==> config.mk <==
export PLATFORM = asap7
export DESIGN_NAME = mem_access_flat
export DESIGN_NICKNAME = d
export VERILOG_FILES = /design/src/rtl/mem_access_pkg.sv /design/src/rtl/mem_access_if.sv /design/src/rtl/mem_access.sv /design/src/flat_wrapper.sv
export SDC_FILE = /design/constraint.sdc
export NUM_CORES = 1
export LEC_CHECK = 0
export ABC_AREA = 1
export BUFFER_PORTS_ARGS = -buffer_cell BUFx2_ASAP7_75t_R
export CORE_MARGIN = 1.2
export CORE_UTILIZATION = 55
export CORNER = BC
export DETAILED_ROUTE_END_ITERATION = 6
export GPL_ROUTABILITY_DRIVEN = 1
export GPL_TIMING_DRIVEN = 1
export PLACE_DENSITY = 0.94
export SETUP_SLACK_MARGIN = 50.0
export SYNTH_ARGS = -nofsm -noshare
export SYNTH_HDL_FRONTEND = slang
export SYNTH_SLANG_ARGS = --single-unit
export TNS_END_PERCENT = 10
==> constraint.sdc <==
# times in ps, capacitances in fF
create_clock -name clk -period 260 [get_ports clk]
set_input_delay 52 -clock clk [delete_from_list [all_inputs] [get_ports clk]]
set_output_delay 52 -clock clk [all_outputs]
set_load 3 [all_outputs]
==> src/rtl/mem_access_pkg.sv <==
// rtl/mem_access_pkg.sv - shared constants and FSM state encoding for the memory-access stage
package mem_access_pkg;

  localparam int WORD_W = 32;
  localparam int REG_ADDR_W = 5;

  typedef enum logic {
    ST_IDLE   = 1'b0,
    ST_ACCESS = 1'b1
  } state_t;

endpackage

==> src/rtl/mem_access_if.sv <==
// rtl/mem_access_if.sv - execute, data-memory and writeback signal bundle for mem_access
interface mem_access_if;
  import mem_access_pkg::*;

  logic                  in_valid;
  logic                  rd_write_enable_in;
  logic [REG_ADDR_W-1:0] rd_write_addr_in;
  logic                  res_src_in;
  logic                  mem_write_enable_in;
  logic [WORD_W-1:0]     exec_in;
  logic [WORD_W-1:0]     mem_write_data_in;
  logic [WORD_W-1:0]     next_pc_in;
  logic                  stall;

  logic                  dmem_req;
  logic                  dmem_we;
  logic [WORD_W-1:0]     dmem_addr;
  logic [WORD_W-1:0]     dmem_wdata;
  logic [WORD_W-1:0]     dmem_rdata;
  logic                  dmem_ack;

  logic                  wb_valid;
  logic                  rd_write_enable_out;
  logic [REG_ADDR_W-1:0] rd_write_addr_out;
  logic                  res_src_out;
  logic [WORD_W-1:0]     exec_out;
  logic [WORD_W-1:0]     mem_rdata_out;
  logic [WORD_W-1:0]     next_pc_out;
  logic                  misalign_out;

  modport slave (
    input  in_valid, rd_write_enable_in, rd_write_addr_in, res_src_in,
           mem_write_enable_in, exec_in, mem_write_data_in, next_pc_in,
           dmem_rdata, dmem_ack,
    output stall, dmem_req, dmem_we, dmem_addr, dmem_wdata,
           wb_valid, rd_write_enable_out, rd_write_addr_out, res_src_out,
           exec_out, mem_rdata_out, next_pc_out, misalign_out
  );

  modport master (
    output in_valid, rd_write_enable_in, rd_write_addr_in, res_src_in,
           mem_write_enable_in, exec_in, mem_write_data_in, next_pc_in,
           dmem_rdata, dmem_ack,
    input  stall, dmem_req, dmem_we, dmem_addr, dmem_wdata,
           wb_valid, rd_write_enable_out, rd_write_addr_out, res_src_out,
           exec_out, mem_rdata_out, next_pc_out, misalign_out
  );

endinterface

==> src/rtl/mem_access.sv <==
// rtl/mem_access.sv - pipeline memory-access stage: ALU pass-through, load/store via data-memory handshake
// Optional MEM_ALIGN_CHECK_EN: misaligned memory ops retire at once with misalign_out instead of accessing memory.
module mem_access
  import mem_access_pkg::*;
(
  input  logic         clk,
  input  logic         rst_n,
  mem_access_if.slave  bus
);

  state_t state, state_next;
  logic   accept, retire, direct, mem_op, misalign;

  logic                  lat_rd_we, lat_res_src, lat_mem_we;
  logic [REG_ADDR_W-1:0] lat_rd;
  logic [WORD_W-1:0]     lat_exec, lat_wdata, lat_npc;

  logic                  src_rd_we, src_res_src, src_load;
  logic [REG_ADDR_W-1:0] src_rd;
  logic [WORD_W-1:0]     src_exec, src_npc;

  logic                  wb_valid_q, rd_we_q, res_src_q;
  logic [REG_ADDR_W-1:0] rd_q;
  logic [WORD_W-1:0]     exec_q, rdata_q, npc_q;

  assign mem_op = bus.res_src_in | bus.mem_write_enable_in;

`ifdef MEM_ALIGN_CHECK_EN
  assign misalign = mem_op & (bus.exec_in[1:0] != 2'b00);
`else
  assign misalign = 1'b0;
`endif

  always_ff @(posedge clk or negedge rst_n) begin
    if (!rst_n) state <= ST_IDLE;
    else        state <= state_next;
  end

  always_comb begin
    state_next = state;
    accept     = 1'b0;
    retire     = 1'b0;
    case (state)
      ST_IDLE: begin
        if (bus.in_valid) begin
          accept = 1'b1;
          if (mem_op && !misalign) state_next = ST_ACCESS;
          else                     retire     = 1'b1;
        end
      end
      ST_ACCESS: begin
        if (bus.dmem_ack) begin
          retire     = 1'b1;
          state_next = ST_IDLE;
        end
      end
      default: state_next = ST_IDLE;
    endcase
  end

  // Ops retiring straight from IDLE take their fields from the inputs, others from the latch.
  assign direct      = (state == ST_IDLE);
  assign src_rd_we   = direct ? (bus.rd_write_enable_in & ~misalign) : lat_rd_we;
  assign src_rd      = direct ? bus.rd_write_addr_in : lat_rd;
  assign src_res_src = direct ? bus.res_src_in : lat_res_src;
  assign src_exec    = direct ? bus.exec_in : lat_exec;
  assign src_npc     = direct ? bus.next_pc_in : lat_npc;
  assign src_load    = ~direct & lat_res_src & ~lat_mem_we;

  always_ff @(posedge clk or negedge rst_n) begin
    if (!rst_n) begin
      lat_rd_we   <= 1'b0;
      lat_res_src <= 1'b0;
      lat_mem_we  <= 1'b0;
      lat_rd      <= '0;
      lat_exec    <= '0;
      lat_wdata   <= '0;
      lat_npc     <= '0;
    end else if (accept) begin
      lat_rd_we   <= bus.rd_write_enable_in;
      lat_res_src <= bus.res_src_in;
      lat_mem_we  <= bus.mem_write_enable_in;
      lat_rd      <= bus.rd_write_addr_in;
      lat_exec    <= bus.exec_in;
      lat_wdata   <= bus.mem_write_data_in;
      lat_npc     <= bus.next_pc_in;
    end
  end

  always_ff @(posedge clk or negedge rst_n) begin
    if (!rst_n) begin
      wb_valid_q <= 1'b0;
      rd_we_q    <= 1'b0;
      res_src_q  <= 1'b0;
      rd_q       <= '0;
      exec_q     <= '0;
      rdata_q    <= '0;
      npc_q      <= '0;
    end else begin
      wb_valid_q <= retire;
      rd_we_q    <= retire & src_rd_we;
      if (retire) begin
        res_src_q <= src_res_src;
        rd_q      <= src_rd;
        exec_q    <= src_exec;
        npc_q     <= src_npc;
        rdata_q   <= src_load ? bus.dmem_rdata : '0;
      end
    end
  end

`ifdef MEM_ALIGN_CHECK_EN
  logic misalign_q;
  always_ff @(posedge clk or negedge rst_n) begin
    if (!rst_n)      misalign_q <= 1'b0;
    else if (retire) misalign_q <= direct & misalign;
  end
  assign bus.misalign_out = misalign_q;
  assign bus.dmem_addr    = lat_exec;
`else
  assign bus.misalign_out = 1'b0;
  assign bus.dmem_addr    = {lat_exec[WORD_W-1:2], 2'b00};
`endif

  assign bus.stall      = (state == ST_ACCESS);
  assign bus.dmem_req   = (state == ST_ACCESS);
  assign bus.dmem_we    = (state == ST_ACCESS) & lat_mem_we;
  assign bus.dmem_wdata = lat_wdata;

  assign bus.wb_valid            = wb_valid_q;
  assign bus.rd_write_enable_out = rd_we_q;
  assign bus.rd_write_addr_out   = rd_q;
  assign bus.res_src_out         = res_src_q;
  assign bus.exec_out            = exec_q;
  assign bus.mem_rdata_out       = rdata_q;
  assign bus.next_pc_out         = npc_q;

endmodule

==> src/flat_wrapper.sv <==
// flat-port wrapper written by rule: the top's interface ports become plain ports
module mem_access_flat import mem_access_pkg::*;
  (clk, rst_n, bus_in_valid, bus_rd_write_enable_in, bus_rd_write_addr_in, bus_res_src_in, bus_mem_write_enable_in, bus_exec_in, bus_mem_write_data_in, bus_next_pc_in, bus_dmem_rdata, bus_dmem_ack, bus_stall, bus_dmem_req, bus_dmem_we, bus_dmem_addr, bus_dmem_wdata, bus_wb_valid, bus_rd_write_enable_out, bus_rd_write_addr_out, bus_res_src_out, bus_exec_out, bus_mem_rdata_out, bus_next_pc_out, bus_misalign_out);
  mem_access_if bus_i ();
  input  logic clk;
  input  logic rst_n;
  input wire logic [$bits(bus_i.in_valid)-1:0] bus_in_valid;
  input wire logic [$bits(bus_i.rd_write_enable_in)-1:0] bus_rd_write_enable_in;
  input wire logic [$bits(bus_i.rd_write_addr_in)-1:0] bus_rd_write_addr_in;
  input wire logic [$bits(bus_i.res_src_in)-1:0] bus_res_src_in;
  input wire logic [$bits(bus_i.mem_write_enable_in)-1:0] bus_mem_write_enable_in;
  input wire logic [$bits(bus_i.exec_in)-1:0] bus_exec_in;
  input wire logic [$bits(bus_i.mem_write_data_in)-1:0] bus_mem_write_data_in;
  input wire logic [$bits(bus_i.next_pc_in)-1:0] bus_next_pc_in;
  input wire logic [$bits(bus_i.dmem_rdata)-1:0] bus_dmem_rdata;
  input wire logic [$bits(bus_i.dmem_ack)-1:0] bus_dmem_ack;
  output wire logic [$bits(bus_i.stall)-1:0] bus_stall;
  output wire logic [$bits(bus_i.dmem_req)-1:0] bus_dmem_req;
  output wire logic [$bits(bus_i.dmem_we)-1:0] bus_dmem_we;
  output wire logic [$bits(bus_i.dmem_addr)-1:0] bus_dmem_addr;
  output wire logic [$bits(bus_i.dmem_wdata)-1:0] bus_dmem_wdata;
  output wire logic [$bits(bus_i.wb_valid)-1:0] bus_wb_valid;
  output wire logic [$bits(bus_i.rd_write_enable_out)-1:0] bus_rd_write_enable_out;
  output wire logic [$bits(bus_i.rd_write_addr_out)-1:0] bus_rd_write_addr_out;
  output wire logic [$bits(bus_i.res_src_out)-1:0] bus_res_src_out;
  output wire logic [$bits(bus_i.exec_out)-1:0] bus_exec_out;
  output wire logic [$bits(bus_i.mem_rdata_out)-1:0] bus_mem_rdata_out;
  output wire logic [$bits(bus_i.next_pc_out)-1:0] bus_next_pc_out;
  output wire logic [$bits(bus_i.misalign_out)-1:0] bus_misalign_out;
  assign bus_i.in_valid = bus_in_valid;
  assign bus_i.rd_write_enable_in = bus_rd_write_enable_in;
  assign bus_i.rd_write_addr_in = bus_rd_write_addr_in;
  assign bus_i.res_src_in = bus_res_src_in;
  assign bus_i.mem_write_enable_in = bus_mem_write_enable_in;
  assign bus_i.exec_in = bus_exec_in;
  assign bus_i.mem_write_data_in = bus_mem_write_data_in;
  assign bus_i.next_pc_in = bus_next_pc_in;
  assign bus_i.dmem_rdata = bus_dmem_rdata;
  assign bus_i.dmem_ack = bus_dmem_ack;
  assign bus_stall = bus_i.stall;
  assign bus_dmem_req = bus_i.dmem_req;
  assign bus_dmem_we = bus_i.dmem_we;
  assign bus_dmem_addr = bus_i.dmem_addr;
  assign bus_dmem_wdata = bus_i.dmem_wdata;
  assign bus_wb_valid = bus_i.wb_valid;
  assign bus_rd_write_enable_out = bus_i.rd_write_enable_out;
  assign bus_rd_write_addr_out = bus_i.rd_write_addr_out;
  assign bus_res_src_out = bus_i.res_src_out;
  assign bus_exec_out = bus_i.exec_out;
  assign bus_mem_rdata_out = bus_i.mem_rdata_out;
  assign bus_next_pc_out = bus_i.next_pc_out;
  assign bus_misalign_out = bus_i.misalign_out;
  mem_access u_core (.clk(clk), .rst_n(rst_n), .bus(bus_i));
endmodule
==> asap7_excerpts/config.mk <==
# Some lines of asap7/config.mk
# A value set with ?= is a default, which the design's own settings replace.
export DONT_USE_CELLS          = *x1p*_ASAP7* *xp*_ASAP7*
export DONT_USE_CELLS          += SDF* ICG*
export IO_PLACER_H             ?= M4
export IO_PLACER_V             ?= M5
export PLACE_DENSITY ?= 0.60
export MIN_ROUTING_LAYER       ?= M2
export MIN_CLK_ROUTING_LAYER   ?= M4
export MAX_ROUTING_LAYER       ?= M7
==> asap7_excerpts/tech.lef <==
# Some lines of asap7/lef/asap7_tech_1x_201209.lef
LAYER M2
  TYPE ROUTING ;
  DIRECTION HORIZONTAL ;
  WIDTH 0.018 ;
  PITCH 0.045 0.036 ;
END M2
LAYER M3
  TYPE ROUTING ;
  DIRECTION VERTICAL ;
  PITCH 0.036 ;
  WIDTH 0.018 ;
END M3
LAYER M4
  TYPE ROUTING ;
  DIRECTION HORIZONTAL ;
  PITCH 0.048 ;
  WIDTH 0.024 ;
END M4
LAYER M5
  TYPE ROUTING ;
  DIRECTION VERTICAL ;
  PITCH 0.048 ;
  WIDTH 0.024 ;
END M5
LAYER M6
  TYPE ROUTING ;
  DIRECTION HORIZONTAL ;
  PITCH 0.064 ;
  WIDTH 0.032 ;
END M6
LAYER M7
  TYPE ROUTING ;
  DIRECTION VERTICAL ;
  PITCH 0.064 ;
  WIDTH 0.032 ;
  TYPE ROUTING ;
  DIRECTION VERTICAL ;
END M7
# Some lines of asap7/lef/asap7sc7p5t_28_R_1x_220121a.lef
SITE asap7sc7p5t
  CLASS CORE ;
  SIZE 0.054 BY 0.270 ;
END asap7sc7p5t
==> asap7_excerpts/setRC.tcl <==
# Some lines of asap7/setRC.tcl
# kohm/um and fF/um, for estimates until the routed wires are extracted.
set_layer_rc -layer M2 -resistance 4.62311E-02 -capacitance 1.84542E-01
set_layer_rc -layer M3 -resistance 3.63251E-02 -capacitance 1.53955E-01
set_layer_rc -layer M4 -resistance 2.03083E-02 -capacitance 1.89434E-01
set_layer_rc -layer M5 -resistance 1.93005E-02 -capacitance 1.71593E-01
set_layer_rc -layer M6 -resistance 1.18619E-02 -capacitance 1.76146E-01
set_layer_rc -layer M7 -resistance 1.25311E-02 -capacitance 1.47030E-01
set_wire_rc -signal -resistance 3.23151E-02 -capacitance 1.73323E-01
set_wire_rc -clock -resistance 5.13971E-02 -capacitance 1.44549E-01
==> asap7_excerpts/cells.lib <==
/* Excerpt of the cell library that the flow read, with its values unchanged. It holds, for a
   selection of cell families, the type with the most instances after synthesis of the first run. It
   also covers part of the worst setup path after synthesis of the first run. Delay tables are given
   for some arcs of that path, cut to the rows and columns near its slews and loads. All files have
   the units and conditions of the first. Other cells, attributes and tables are omitted. */
/* asap7/lib/NLDM/asap7sc7p5t_AO_RVT_FF_nldm_211120.lib.gz */
library (asap7sc7p5t_AO_RVT_FF_nldm_211120) {
  delay_model : table_lookup;
  capacitive_load_unit (1,ff);
  leakage_power_unit : "1pW";
  time_unit : "1ps";
  voltage_unit : "1V";
  input_threshold_pct_fall : 50;
  input_threshold_pct_rise : 50;
  nom_temperature : 0;
  nom_voltage : 0.77;
  output_threshold_pct_fall : 50;
  output_threshold_pct_rise : 50;
  slew_lower_threshold_pct_fall : 10;
  slew_lower_threshold_pct_rise : 10;
  slew_upper_threshold_pct_fall : 90;
  slew_upper_threshold_pct_rise : 90;
  operating_conditions (PVT_0P77V_0C) {
    process : 1;
    temperature : 0;
    voltage : 0.77;
  }
  cell (AO21x1_ASAP7_75t_R) {
    area : 0.08748;
    leakage_power () {
      value : 82.0151;
    }
    pin (Y) {
      direction : output;
      function : "(A1 * A2) + (B)";
    }
    pin (A1) {
      direction : input;
      capacitance : 0.620008;
    }
    pin (A2) {
      direction : input;
      capacitance : 0.634173;
    }
    pin (B) {
      direction : input;
      capacitance : 0.634463;
    }
  }
}
/* asap7/lib/NLDM/asap7sc7p5t_INVBUF_RVT_FF_nldm_220122.lib.gz */
library (asap7sc7p5t_INVBUF_RVT_FF_nldm_211120) {
  lu_table_template (delay_template_7x7_x1) {
    variable_1 : input_net_transition;
    variable_2 : total_output_net_capacitance;
  }
  cell (BUFx2_ASAP7_75t_R) {
    area : 0.0729;
    leakage_power () {
      value : 86.9786;
    }
    pin (Y) {
      direction : output;
      function : "A";
      timing () {
        related_pin : "A";
        timing_sense : positive_unate;
        timing_type : combinational;
        cell_rise (delay_template_7x7_x1) {
          index_1 ("5, 10, 20, 40");
          index_2 ("5.76, 11.52, 23.04");
          values ( \
            "19.2469, 27.0069, 42.2618", \
            "20.7855, 28.5441, 43.7948", \
            "23.4934, 31.2509, 46.5124", \
            "27.2907, 35.1222, 50.3904" \
          );
        }
      }
    }
    pin (A) {
      direction : input;
      capacitance : 0.577042;
    }
  }
  cell (BUFx4f_ASAP7_75t_R) {
    area : 0.11664;
    pin (Y) {
      direction : output;
      function : "A";
      timing () {
        related_pin : "A";
        timing_sense : positive_unate;
        timing_type : combinational;
        cell_rise (delay_template_7x7_x1) {
          index_1 ("10, 20, 40");
          index_2 ("2.88, 5.76, 11.52, 23.04");
          values ( \
            "13.8758, 16.171, 20.2855, 28.1012", \
            "16.5135, 18.815, 22.9114, 30.6994", \
            "20.0382, 22.4149, 26.6022, 34.4183" \
          );
        }
      }
    }
    pin (A) {
      direction : input;
      capacitance : 1.08995;
    }
  }
  cell (INVx1_ASAP7_75t_R) {
    area : 0.04374;
    leakage_power () {
      value : 32.6162;
    }
    pin (Y) {
      direction : output;
      function : "!A";
    }
    pin (A) {
      direction : input;
      capacitance : 0.683716;
    }
  }
}
/* asap7/lib/NLDM/asap7sc7p5t_SIMPLE_RVT_FF_nldm_211120.lib.gz */
library (asap7sc7p5t_SIMPLE_RVT_FF_nldm_250407) {
  lu_table_template (delay_template_7x7) {
    variable_1 : input_net_transition;
    variable_2 : total_output_net_capacitance;
  }
  cell (NAND2x1_ASAP7_75t_R) {
    area : 0.08748;
    cell_leakage_power : 73.0228;
    leakage_power () {
      value : 73.0228;
    }
    pin (Y) {
      direction : output;
      function : "(!A) + (!B)";
    }
    pin (A) {
      direction : input;
      capacitance : 1.07898;
    }
    pin (B) {
      direction : input;
      capacitance : 1.08055;
    }
  }
  cell (NOR2x1_ASAP7_75t_R) {
    area : 0.08748;
    pin (Y) {
      direction : output;
      function : "(!A * !B)";
      timing () {
        related_pin : "A";
        timing_sense : negative_unate;
        timing_type : combinational;
        cell_fall (delay_template_7x7) {
          index_1 ("20, 40, 80");
          index_2 ("1.44, 2.88, 5.76, 11.52");
          values ( \
            "13.0528, 16.8839, 23.7075, 37.1277", \
            "16.8677, 21.8466, 29.9675, 43.6113", \
            "21.9238, 28.4973, 39.1519, 55.9191" \
          );
        }
      }
    }
    pin (A) {
      direction : input;
      capacitance : 1.08944;
    }
    pin (B) {
      direction : input;
      capacitance : 1.10419;
    }
  }
}
/* asap7/lib/NLDM/asap7sc7p5t_SEQ_RVT_FF_nldm_220123.lib */
library (asap7sc7p5t_SEQ_RVT_FF_nldm_220123) {
  lu_table_template (delay_template_7x7) {
    variable_1 : input_net_transition;
    variable_2 : total_output_net_capacitance;
  }
  cell (DFFASRHQNx1_ASAP7_75t_R) {
    area : 0.37908;
    leakage_power () {
      value : 190.671;
    }
    pin (QN) {
      direction : output;
      function : "IQN";
      timing () {
        related_pin : "CLK";
        timing_sense : non_unate;
        timing_type : rising_edge;
        cell_rise (delay_template_7x7) {
          index_1 ("5, 10, 20");
          index_2 ("2.88, 5.76");
          values ( \
            "46.3054, 55.9834", \
            "47.8334, 57.5094", \
            "50.5411, 60.2201" \
          );
        }
      }
    }
    pin (CLK) {
      direction : input;
      capacitance : 0.503152;
    }
    pin (D) {
      direction : input;
      capacitance : 0.623429;
    }
    pin (RESETN) {
      direction : input;
      capacitance : 0.802909;
    }
    pin (SETN) {
      direction : input;
      capacitance : 1.16446;
    }
    ff (IQN,IQNN) {
      clear : "!SETN";
      clocked_on : "CLK";
      next_state : "!D";
      preset : "!RESETN";
    }
  }
}
Cells and area after synthesis of the first run, for the excerpt's cell types
cells by type
  cell type                      number  area of all instances (um^2)
  NAND2x1                        379     33.155
  DFFASRHQNx1                    209     79.228
  INVx1                          201     8.792
  AO21x1                         105     9.185
  BUFx2                          85      6.196
  NOR2x1                         79      6.911
  BUFx4f                         9       1.050
  types not in the excerpt (10)  151     15.265
  total                          1218    159.782

Slew, load and delay along the worst setup path after synthesis of the first run
No wires, ideal clock.

start of the path
  path kind = reg2out
  clock arrival at the launching flip-flop = 0.0 ps

arc by arc
  cell type    timing arc  edges         input slew (ps)  output load (fF)  cell delay (ps)
  DFFASRHQNx1  CLK -> QN   rise -> rise  0.0              3.19              45.8
  BUFx4f       A -> Y      rise -> rise  29.2             7.46              21.7
  BUFx2        A -> Y      rise -> rise  14.8             5.77              22.1
  BUFx2        A -> Y      rise -> rise  20.1             11.59             31.4
  NOR2x1       A -> Y      rise -> fall  37.1             3.00              21.5

at the end point
  data arrival time = 142.4 ps
  required time = 208.0 ps
  slack = 65.6 ps

==> flow_summary.toml, run 1 <==
[layout]
antenna-diode-count = 0
area_growth_pct = 28.28
fillCellCount = 1226
nets = 1904
drive_gt1_frac = 0.2718

[critical_path]
critPathArrivalTime_ps = 331
crit_path_frequent_cell = "NAND2x1"
r2r_start = "u_core.bus.dmem_req"
path_cells = "BUFx3 > BUFx10 > NAND2x1 > OAI21x1 > NAND2x1 > NAND2x1"
worst_path_max_delay_cell = "DFFASRHQNx1"
critPathRequiredTime_ps = 324
r2r_slack_ps = -7
r2r-end = "u_core.bus.next_pc_out[28]"
critPathMaxFanout = 118
critical_path.endpoint_type = "flop"
critPathLaunchType = "flop"
critPathMaxStageDelay_ps = 49
crit_type = "reg -> reg"
r2r_cells = 6

[synth]
synth_area_um2 = 159.8
synth_fa_ha_area_frac = 0
synth_comb_area_leader = "simple AND/OR/NAND/NOR gates"
ys_seq_elements = 209
yosysMostFrequentCell = "NAND2x1"
synth_common_cells = "NAND2x1, DFFASRHQNx1, INVx1"
synth-simple-area-share = 0.2862
postSynth.asyncResetShare = 1.000
synth-compound-area-share = 0.1109
synth_area_per_cell_um2 = 0.1312
synth_xor_area_frac = 0
synthCells = 1218
synth_top_cell_by_area = "DFFASRHQNx1"
synth_top_area_frac = 0.4958
seq_area_frac_synth = 0.4958
ys_warn_count = 1
ys_types = 17
yosys-top-cells-area = "DFFASRHQNx1, NAND2x1, AO21x1"
synthFlopType = "DFFASRHQNx1"

[min_path]
hold_path_depth = 3
min_to = "u_core.bus.dmem_wdata[14]"
hold_path.class = "in -> reg"
min-delay-start = "bus_mem_write_data_in[14]"

[floorplan]
io_pins = 312
initial_utilization = 0.5629
fp.dieW_um = 19.44
die_area_um2 = 378.1
rows = 62
core-area_um2 = 283.8
die_y_um = 19.44

[pwr]
power_mw = 4.121
leakage_nw = 98.43
power_density_nw_per_um2 = 20110
ir_drop_mv = 9.297

[placement]
pre_cts_slack_ps = 24.95
dp_hpwl_mm = 2.586
port_buffers = 308
gp_congestion = 0.5639

[clock_network]
numClockSinks = 209
clock_path_buffers = 3
cts_tree = "built"
cts.htree.levels = 1
clockRootBuffer = "BUFx4"
path_clk_slew_ps = 12
clk_latency_ps = 71
cts_buffers = 25

[outcome]
status = "complete, but fails checks"
violations = "negative setup slack"

[timing]
setup_viol_count_final = 5
worstMarginPinSlew_ps = 251.8
grt_setup_unrepaired = "true"
skew_ps = 4.499
slew-limit-headroom = 0.2132
hold_viol = 0
fin_crit_ps = 267.0
fin_ws_ps = -6.992
timing.final.crit_share = 1.027
max_freq_ghz = 3.745
maxSlewViolCount = 0

[drt]
wl_per_cell_um = 1.987
ant_nets = 0
dr.first_iter.drc_count = 255
firstDrtPassIters = 4
via_per_inst = 6.339
drc = 0
num_vias = 12080
drt-total-wl_mm = 3.785

[global_routing]
grt_pass1_wl_mm = 5.772
grt_overflow_total = 0
grt_usage = 0.1151
grt_max_degree = 119
grt_pass1_vias = 11320

[run]
maxCapViolations = 0
==> area by class of cell <==
| class | count | area [um2] | share of cell area |
|---|---|---|---|
| clock buffers | 43 | 6.182 | 0.03016 |
| repair buffers | 413 | 32.64 | 0.1593 |
| well taps | 124 | 3.616 | 0.01764 |
| clock inverters | 1 | 0.3208 | 0.001565 |
| flip-flops and latches | 209 | 79.23 | 0.3865 |
| inverters | 203 | 8.923 | 0.04353 |
| tie cells | 212 | 9.273 | 0.04524 |
| multi-input cells | 700 | 64.78 | 0.3160 |
==> flip-flops by register name, summed over array words and instances (netlist names), 5 cells and up <==
register                      cells
u_core.bus.next_pc_out           32
u_core.lat_npc                   32
u_core.bus.mem_rdata_out         32
u_core.bus.rd_write_addr_out      5
u_core.bus.dmem_wdata            32
u_core.lat_rd                     5
u_core.bus.exec_out              32
u_core.lat_exec                  32
==> stage by stage <==
stage	util	std cells	area, um2	TNS (ps)	hold slack [ps]
2_1_floorplan	-	1428	169.0	0	35.10
3_3_place_gp	0.6718	1786	190.7	0	47.64
3_5_place_dp	0.6718	1786	190.7	0	47.55
4_1_cts	0.7113	1885	201.9	0	0.1067
5_1_grt	0.7221	1905	205.0	0	-0.1090
6_report	0.7221	1905	205.0	-23.45	2.284
==> routing by layer <==
layer	global-route usage	wire (um)
M7	0	0
M6	0	0
M5	0.03172	171
M4	0.04551	585
M3	0.2353	1864
M2	0.2522	1164
==> worst max-delay path by stage <==
stage | endpoint | from | slack, ps
6_report | u_core.bus.next_pc_out[28] | u_core.bus.dmem_req | -7
5_1_grt | u_core.bus.exec_out[16] | u_core.bus.dmem_req | 17
4_1_cts | bus_dmem_we | u_core.bus.dmem_req | 40
3_5_place_dp | u_core.bus.exec_out[12] | bus_res_src_in | 25
3_3_place_gp | u_core.bus.exec_out[14] | bus_res_src_in | 28
2_1_floorplan | bus_dmem_we | u_core.bus.dmem_req | 66
==> cell families (layout without fill, tap and decap cells) <==
logic type | after synthesis | in the layout
buffers and inverters | 307 | 660
DFF | 209 | 209
and+or+nand+nor | 522 | 522
other | 2 | 212
AOI/OAI and AO/OA | 178 | 178
==> power by group <==
group | switching [mW] | internal (mW)
Combinational | 0.994 | 0.629
Sequential | 0.131 | 1.35
Clock | 0.432 | 0.586
Total | 1.56 | 2.56
==> cell usage in the layout (no fill, tap or decap), types with 3 or more instances in the layout <==
cell and instances:
BUFx3 28, TIELOx1 3, DFFASRHQNx1 209, BUFx2 375, NAND2x1 357, TIEHIx1 209
BUFx6f 13, INVx1 201, NAND2x2 23, BUFx4 6, AND3x1 62, NOR2x1 78
AO21x1 105, OAI21x1 71, BUFx8 29
==> worst max-delay path, delay by kind of cell (launching register included) <==
family,cells,cell delay [ps]
flops,1,49
buf+inv,2,51
compound gates,1,14
simple gates,3,71
==> what timing repair did <==
item / in CTS / in global routing
hold buffers: 43 / 17
resized for setup: 11 / 24
endpoints found under the hold margin: 69 / 17
endpoints found under the setup margin: 125 / 160
pin swaps: 1 / 4
cloned: 2 / 1
setup buffers: 10 / 2
No activity file was read; power rests on OpenSTA's default activity.
==> run 2, diff against run 1 <==
==> constraint.sdc (replaced) <==
# times in ps, capacitances in fF
create_clock -name clk -period 270 [get_ports clk]
set_input_delay 54 -clock clk [delete_from_list [all_inputs] [get_ports clk]]
set_output_delay 54 -clock clk [all_outputs]
set_load 3 [all_outputs]
==> flow_summary.toml, run 2 (synthesized netlist as in run 1, its figures left out) <==
[global_routing]
grt_pass1_vias = 11320
grt_max_degree = 86
grt_overflow_total = 0
grt_usage = 0.1135
grt_pass1_wl_mm = 5.738

[critical_path]
r2r_cells = 7
critPathTopFamily = "simple AND/OR/NAND/NOR gates"
r2r_start = "u_core.bus.dmem_req"
crit_type = "reg -> reg"
critPathLaunchType = "flop"
critPathArrivalTime_ps = 334
critical_path.endpoint_type = "flop"
worst_path_max_delay_cell = "DFFASRHQNx1"
critPathRequiredTime_ps = 334
r2r-end = "u_core.bus.next_pc_out[5]"
critPathMaxStageDelay_ps = 46
crit_path_frequent_cell = "NAND2x1"
path_cells = "BUFx6f > BUFx3 > BUFx6f > NAND2x1 > OAI21x1 > NAND2x1 > NAND2x1"
r2r_slack_ps = -0.06
crit_buf_inv = 3
cp.depth = 7
critPathMaxFanout = 69

[timing]
slew-limit-headroom = 0.2312
skew_ps = 4.407
worstMarginPinSlew_ps = 246.0
hold_viol = 0
fin_crit_ps = 270.1
whs_ps = 4.409
setup_viol_count_final = 1
tns_ps = -0.06103
timing.final.crit_share = 1.000
maxSlewViolCount = 0
grt_setup_unrepaired = "true"
fin_ws_ps = -0.06103
max_freq_ghz = 3.703

[drt]
num_vias = 11880
via_per_inst = 6.369
drt-total-wl_mm = 3.632
drc = 0
wl_per_cell_um = 1.946
ant_nets = 0
firstDrtPassIters = 4
dr.first_iter.drc_count = 256

[layout]
fin_area_um2 = 201.0
final_common_cell = "NAND2x1"
nets = 1869
final_cell_mix = "NAND2x1, BUFx2, DFFASRHQNx1, TIEHIx1, INVx1"
antenna-diode-count = 0
drive_gt1_frac = 0.2440
area_growth_pct = 25.80
postLayoutCoreUtil = 0.7081

[pwr]
power_density_nw_per_um2 = 19360
switchingPower_mw = 1.459
pwr-share-comb = 0.392
switching_share = 0.3749
ir_drop_mv = 8.483
internal_power_mw = 2.432
p_seq_frac = 0.366
p_clk_frac = 0.242
leakage_nw = 95.10

[clock_network]
clock_path_buffers = 3
clockRootBuffer = "BUFx4"
cts_buffers = 24
cts.htree.levels = 1
path_clk_slew_ps = 13
clk_latency_ps = 70
numClockSinks = 209
cts_tree = "built"

[outcome]
violations = "negative setup slack"
status = "complete, but fails checks"

[floorplan]
fp.dieW_um = 19.44
die_y_um = 19.44
core-area_um2 = 283.8
initial_utilization = 0.5629
die_area_um2 = 378.1
io_pins = 312
rows = 62

[min_path]
min_to = "u_core.bus.dmem_wdata[10]"
hold_path_depth = 3
hold_path.class = "in -> reg"
min-delay-start = "bus_mem_write_data_in[10]"

[run]
maxCapViolations = 0

[placement]
port_buffers = 308
dp_hpwl_mm = 2.503
gp_congestion = 0.5653
placed_area_um2 = 190.7
[run 2: cell count changes in the layout (fill, tap and decap cells not counted), sizes merged]
cell     change
CKINVDC      -1
BUF         -38
[run 2: worst register-to-register path, delay by kind of cell, from the launching register on]
| kind | cells | stage delay, ps |
|---|---|---|
| compound gates | 1 | 15 |
| simple gates | 3 | 145 |
| buf+inv | 3 | 57 |
| flops | 1 | 46 |
[run 2: worst max path at each step]
stage,start,endpoint,slack [ps]
final,u_core.bus.dmem_req,u_core.bus.next_pc_out[5],-0.06
after global routing,u_core.bus.dmem_req,bus_dmem_we,35
after CTS,u_core.bus.dmem_req,bus_dmem_we,45
after detailed placement,u_core.bus.dmem_req,u_core.bus.exec_out[14],57
after global placement,u_core.bus.dmem_req,u_core.bus.exec_out[16],57
after floorplan,u_core.bus.dmem_req,bus_dmem_we,74
[run 2: area by class of cell]
type | count | area, um2
Clock buffer | 39 | 5.861
Tap cell | 124 | 3.616
Sequential cell | 209 | 79.23
Tie cell | 212 | 9.273
Fill cell | 1238 | 82.84
Inverter | 203 | 8.908
Multi-Input combinational cell | 700 | 63.61
Timing Repair Buffer | 379 | 30.50
[run 2: stage by stage]
| step | total power [mW] | worst slack, ps | instances |
|---|---|---|---|
| global route | 4.010 | 35.21 | 1866 |
| CTS | 3.882 | 45.21 | 1864 |
| detailed placement | 2.917 | 56.69 | 1777 |
| floorplan | 2.525 | 73.57 | 1428 |
| finish | 3.891 | -0.06103 | 1866 |
| global placement | 2.894 | 56.60 | 1777 |
[run 2: routing by layer]
layer | vias to the layer above | share of wire | wire [um] | GRT usage
M5 | 0 | 0.053 | 191 | 0.03405
M3 | 1051 | 0.48 | 1738 | 0.2296
M7 | - | 0 | 0 | 0
M2 | 6235 | 0.32 | 1145 | 0.2532
M4 | 191 | 0.15 | 557 | 0.04072
M6 | 0 | 0 | 0 | 0
M1 | 4407 | - | - | -
[run 2: power groups by stage]
stage / logic (mW) / registers (mW) / clock network, mW
6_report: 1.52 / 1.42 / 0.943
5_1_grt: 1.59 / 1.44 / 0.985
4_1_cts: 1.51 / 1.42 / 0.949
3_5_place_dp: 1.47 / 1.45 / 0
3_3_place_gp: 1.45 / 1.44 / 0
2_1_floorplan: 1.09 / 1.43 / 0
[run 2: repair_timing]
item,CTS,global route
hold buffers,43,0
endpoints found under the setup margin,3,116
setup buffers,4,1
gates cloned,1,1
pin swaps,0,0
endpoints found under the hold margin,45,0
resized for setup,6,7
==> run 3, diff against run 2 <==
--- a/config.mk
+++ b/config.mk
@@ -14,6 +14,7 @@
 export GPL_ROUTABILITY_DRIVEN = 1
 export GPL_TIMING_DRIVEN = 1
 export PLACE_DENSITY = 0.94
+export REMOVE_ABC_BUFFERS = 1
 export SETUP_SLACK_MARGIN = 50.0
 export SYNTH_ARGS = -nofsm -noshare
 export SYNTH_HDL_FRONTEND = slang
==> constraint.sdc (replaced) <==
# times in ps, capacitances in fF
create_clock -name clk -period 334 [get_ports clk]
set_input_delay 66.8 -clock clk [delete_from_list [all_inputs] [get_ports clk]]
set_output_delay 66.8 -clock clk [all_outputs]
set_load 3 [all_outputs]
==> flow_summary.toml, run 3 (synthesized netlist as in run 1, its figures left out) <==
[outcome]
status = "finished, final reports clean"

[clock_network]
path_clk_slew_ps = 12
clockRootBuffer = "BUFx4"
clock_path_buffers = 3
cts_tree = "built"
numClockSinks = 209
cts_buffers = 24
clk_latency_ps = 70
cts.htree.levels = 1

[global_routing]
grt_pass1_wl_mm = 5.411
grt_max_degree = 86
grt_pass1_vias = 10760
grt_usage = 0.1070
use_m3 = 0.1952
grt_overflow_total = 0
m4_usage = 0.07066
grtUsagem2 = 0.2403
top_usage_layer = "M2"

[timing]
whs_ps = 7.306
skew_ps = 4.516
fin_ws_ps = 73.70
setup_viol_count_final = 0
maxSlewViolCount = 0
max_freq_ghz = 3.842
timing.final.crit_share = 0.7794
fin_crit_ps = 260.3
hold_viol = 0
worstMarginPinSlew_ps = 249.8
grt_setup_unrepaired = "false"
slew-limit-headroom = 0.2194

[critical_path]
crit_type = "reg -> reg"
r2r_start = "u_core.bus.dmem_req"
r2r_cells = 6
critPathMaxFanout = 75
critPathRequiredTime_ps = 397
critical_path.endpoint_type = "flop"
r2r_slack_ps = 74
r2r-end = "u_core.bus.exec_out[7]"
critPathLaunchType = "flop"
critPathArrivalTime_ps = 324

[floorplan]
io_pins = 312
fp.dieW_um = 19.44
initial_utilization = 0.5629
core-area_um2 = 283.8
die_area_um2 = 378.1
rows = 62
die_y_um = 19.44

[placement]
port_buffers = 308
gp_congestion = 0.5589
pre_cts_slack_ps = 104.6
dp_hpwl_mm = 2.491

[layout]
drive_gt1_frac = 0.2189
final_cell_mix = "NAND2x1, BUFx2, DFFASRHQNx1, TIEHIx1, INVx1"
antenna-diode-count = 0
area_growth_pct = 22.07
final_common_cell = "NAND2x1"
nets = 1816

[drt]
firstDrtPassIters = 4
ant_nets = 0
dr.first_iter.drc_count = 261
route.m3.wl_mm = 1.501
drt-total-wl_mm = 3.413
wirelength_m2_mm = 1.101
m4_length_um = 677
via_per_inst = 6.316
num_vias = 11460
wl_per_cell_um = 1.881
drc = 0

[min_path]
hold_path.class = "in -> async"

[pwr]
leakage_nw = 89.96
ir_drop_mv = 6.318
power_density_nw_per_um2 = 15740

[run]
maxCapViolations = 0
run 3: cell types whose count changed in the layout (fill, tap and decap cells not counted), moves of 2 or more:
cell	previous run	this run
BUFx12	3	0
BUFx12f	3	0
BUFx2	358	317
BUFx24	4	1
BUFx3	12	8
BUFx4	6	4
BUFx8	24	26
NAND2x1	377	379
NAND2x2	3	1
run 3: cell type report:
| class | instances | area, um2 |
|---|---|---|
| clock buffers | 39 | 5.584 |
| clock inverters | 1 | 0.07290 |
| fillers | 1373 | 88.79 |
| inverters | 203 | 8.908 |
| multi-input cells | 700 | 63.44 |
| flip-flops and latches | 209 | 79.23 |
| well taps | 124 | 3.616 |
| tie cells | 212 | 9.273 |
| repair buffers | 326 | 24.93 |
run 3: worst max-delay path, stage by stage, from the launching register on:
cell and delay [ps]:
DFFASRHQNx1 46, BUFx3 24, BUFx6f 22, NAND2x1 46
OAI21x1 14, NAND2x1 17, NAND2x1 8
run 3: metal layers:
metal | part of all wire | vias up
M2 | 0.32 | 6032
M5 | 0.039 | 0
M1 | - | 4302
M6 | 0 | 0
M7 | 0 | -
M3 | 0.44 | 974
M4 | 0.20 | 150
run 3: worst max-delay path by stage:
stage,slack [ps],cells past startpoint,from,end
finish,74,6,u_core.bus.dmem_req,u_core.bus.exec_out[7]
global route,78,6,u_core.bus.dmem_req,u_core.bus.exec_out[3]
CTS,55,3,u_core.bus.dmem_req,bus_dmem_we
detailed placement,105,7,bus_in_valid,u_core.bus.next_pc_out[19]
global placement,110,7,bus_in_valid,u_core.bus.exec_out[18]
floorplan,-1169,5,u_core.bus.dmem_req,u_core.bus.mem_rdata_out[0]
run 3: per-stage QoR:
step	TNS, ps	cell area, um2	total power, mW	instances	util
2_1_floorplan	-190676	160.8	2.145	1324	-
3_3_place_gp	0	189.2	2.326	1772	0.6666
3_5_place_dp	0	189.2	2.344	1772	0.6666
4_1_cts	0	194.9	3.074	1812	0.6866
5_1_grt	0	195.1	3.174	1814	0.6872
6_report	0	195.1	3.071	1814	0.6872
run 3: timing repair:
action | CTS | global route
setup buffers | 0 | 2
setup endpoints to repair | 0 | 1
hold buffers | 0 | 0
gates resized for setup | 0 | 0
run 3: where the power goes:
group          leakage [nW]  internal [mW]  total, mW  switching [mW]
Sequential             23.4           1.05       1.15          0.0987
Clock                  4.67          0.411      0.732           0.321
Combinational          61.9          0.448       1.19           0.741
Total                  90.0           1.91       3.07            1.16
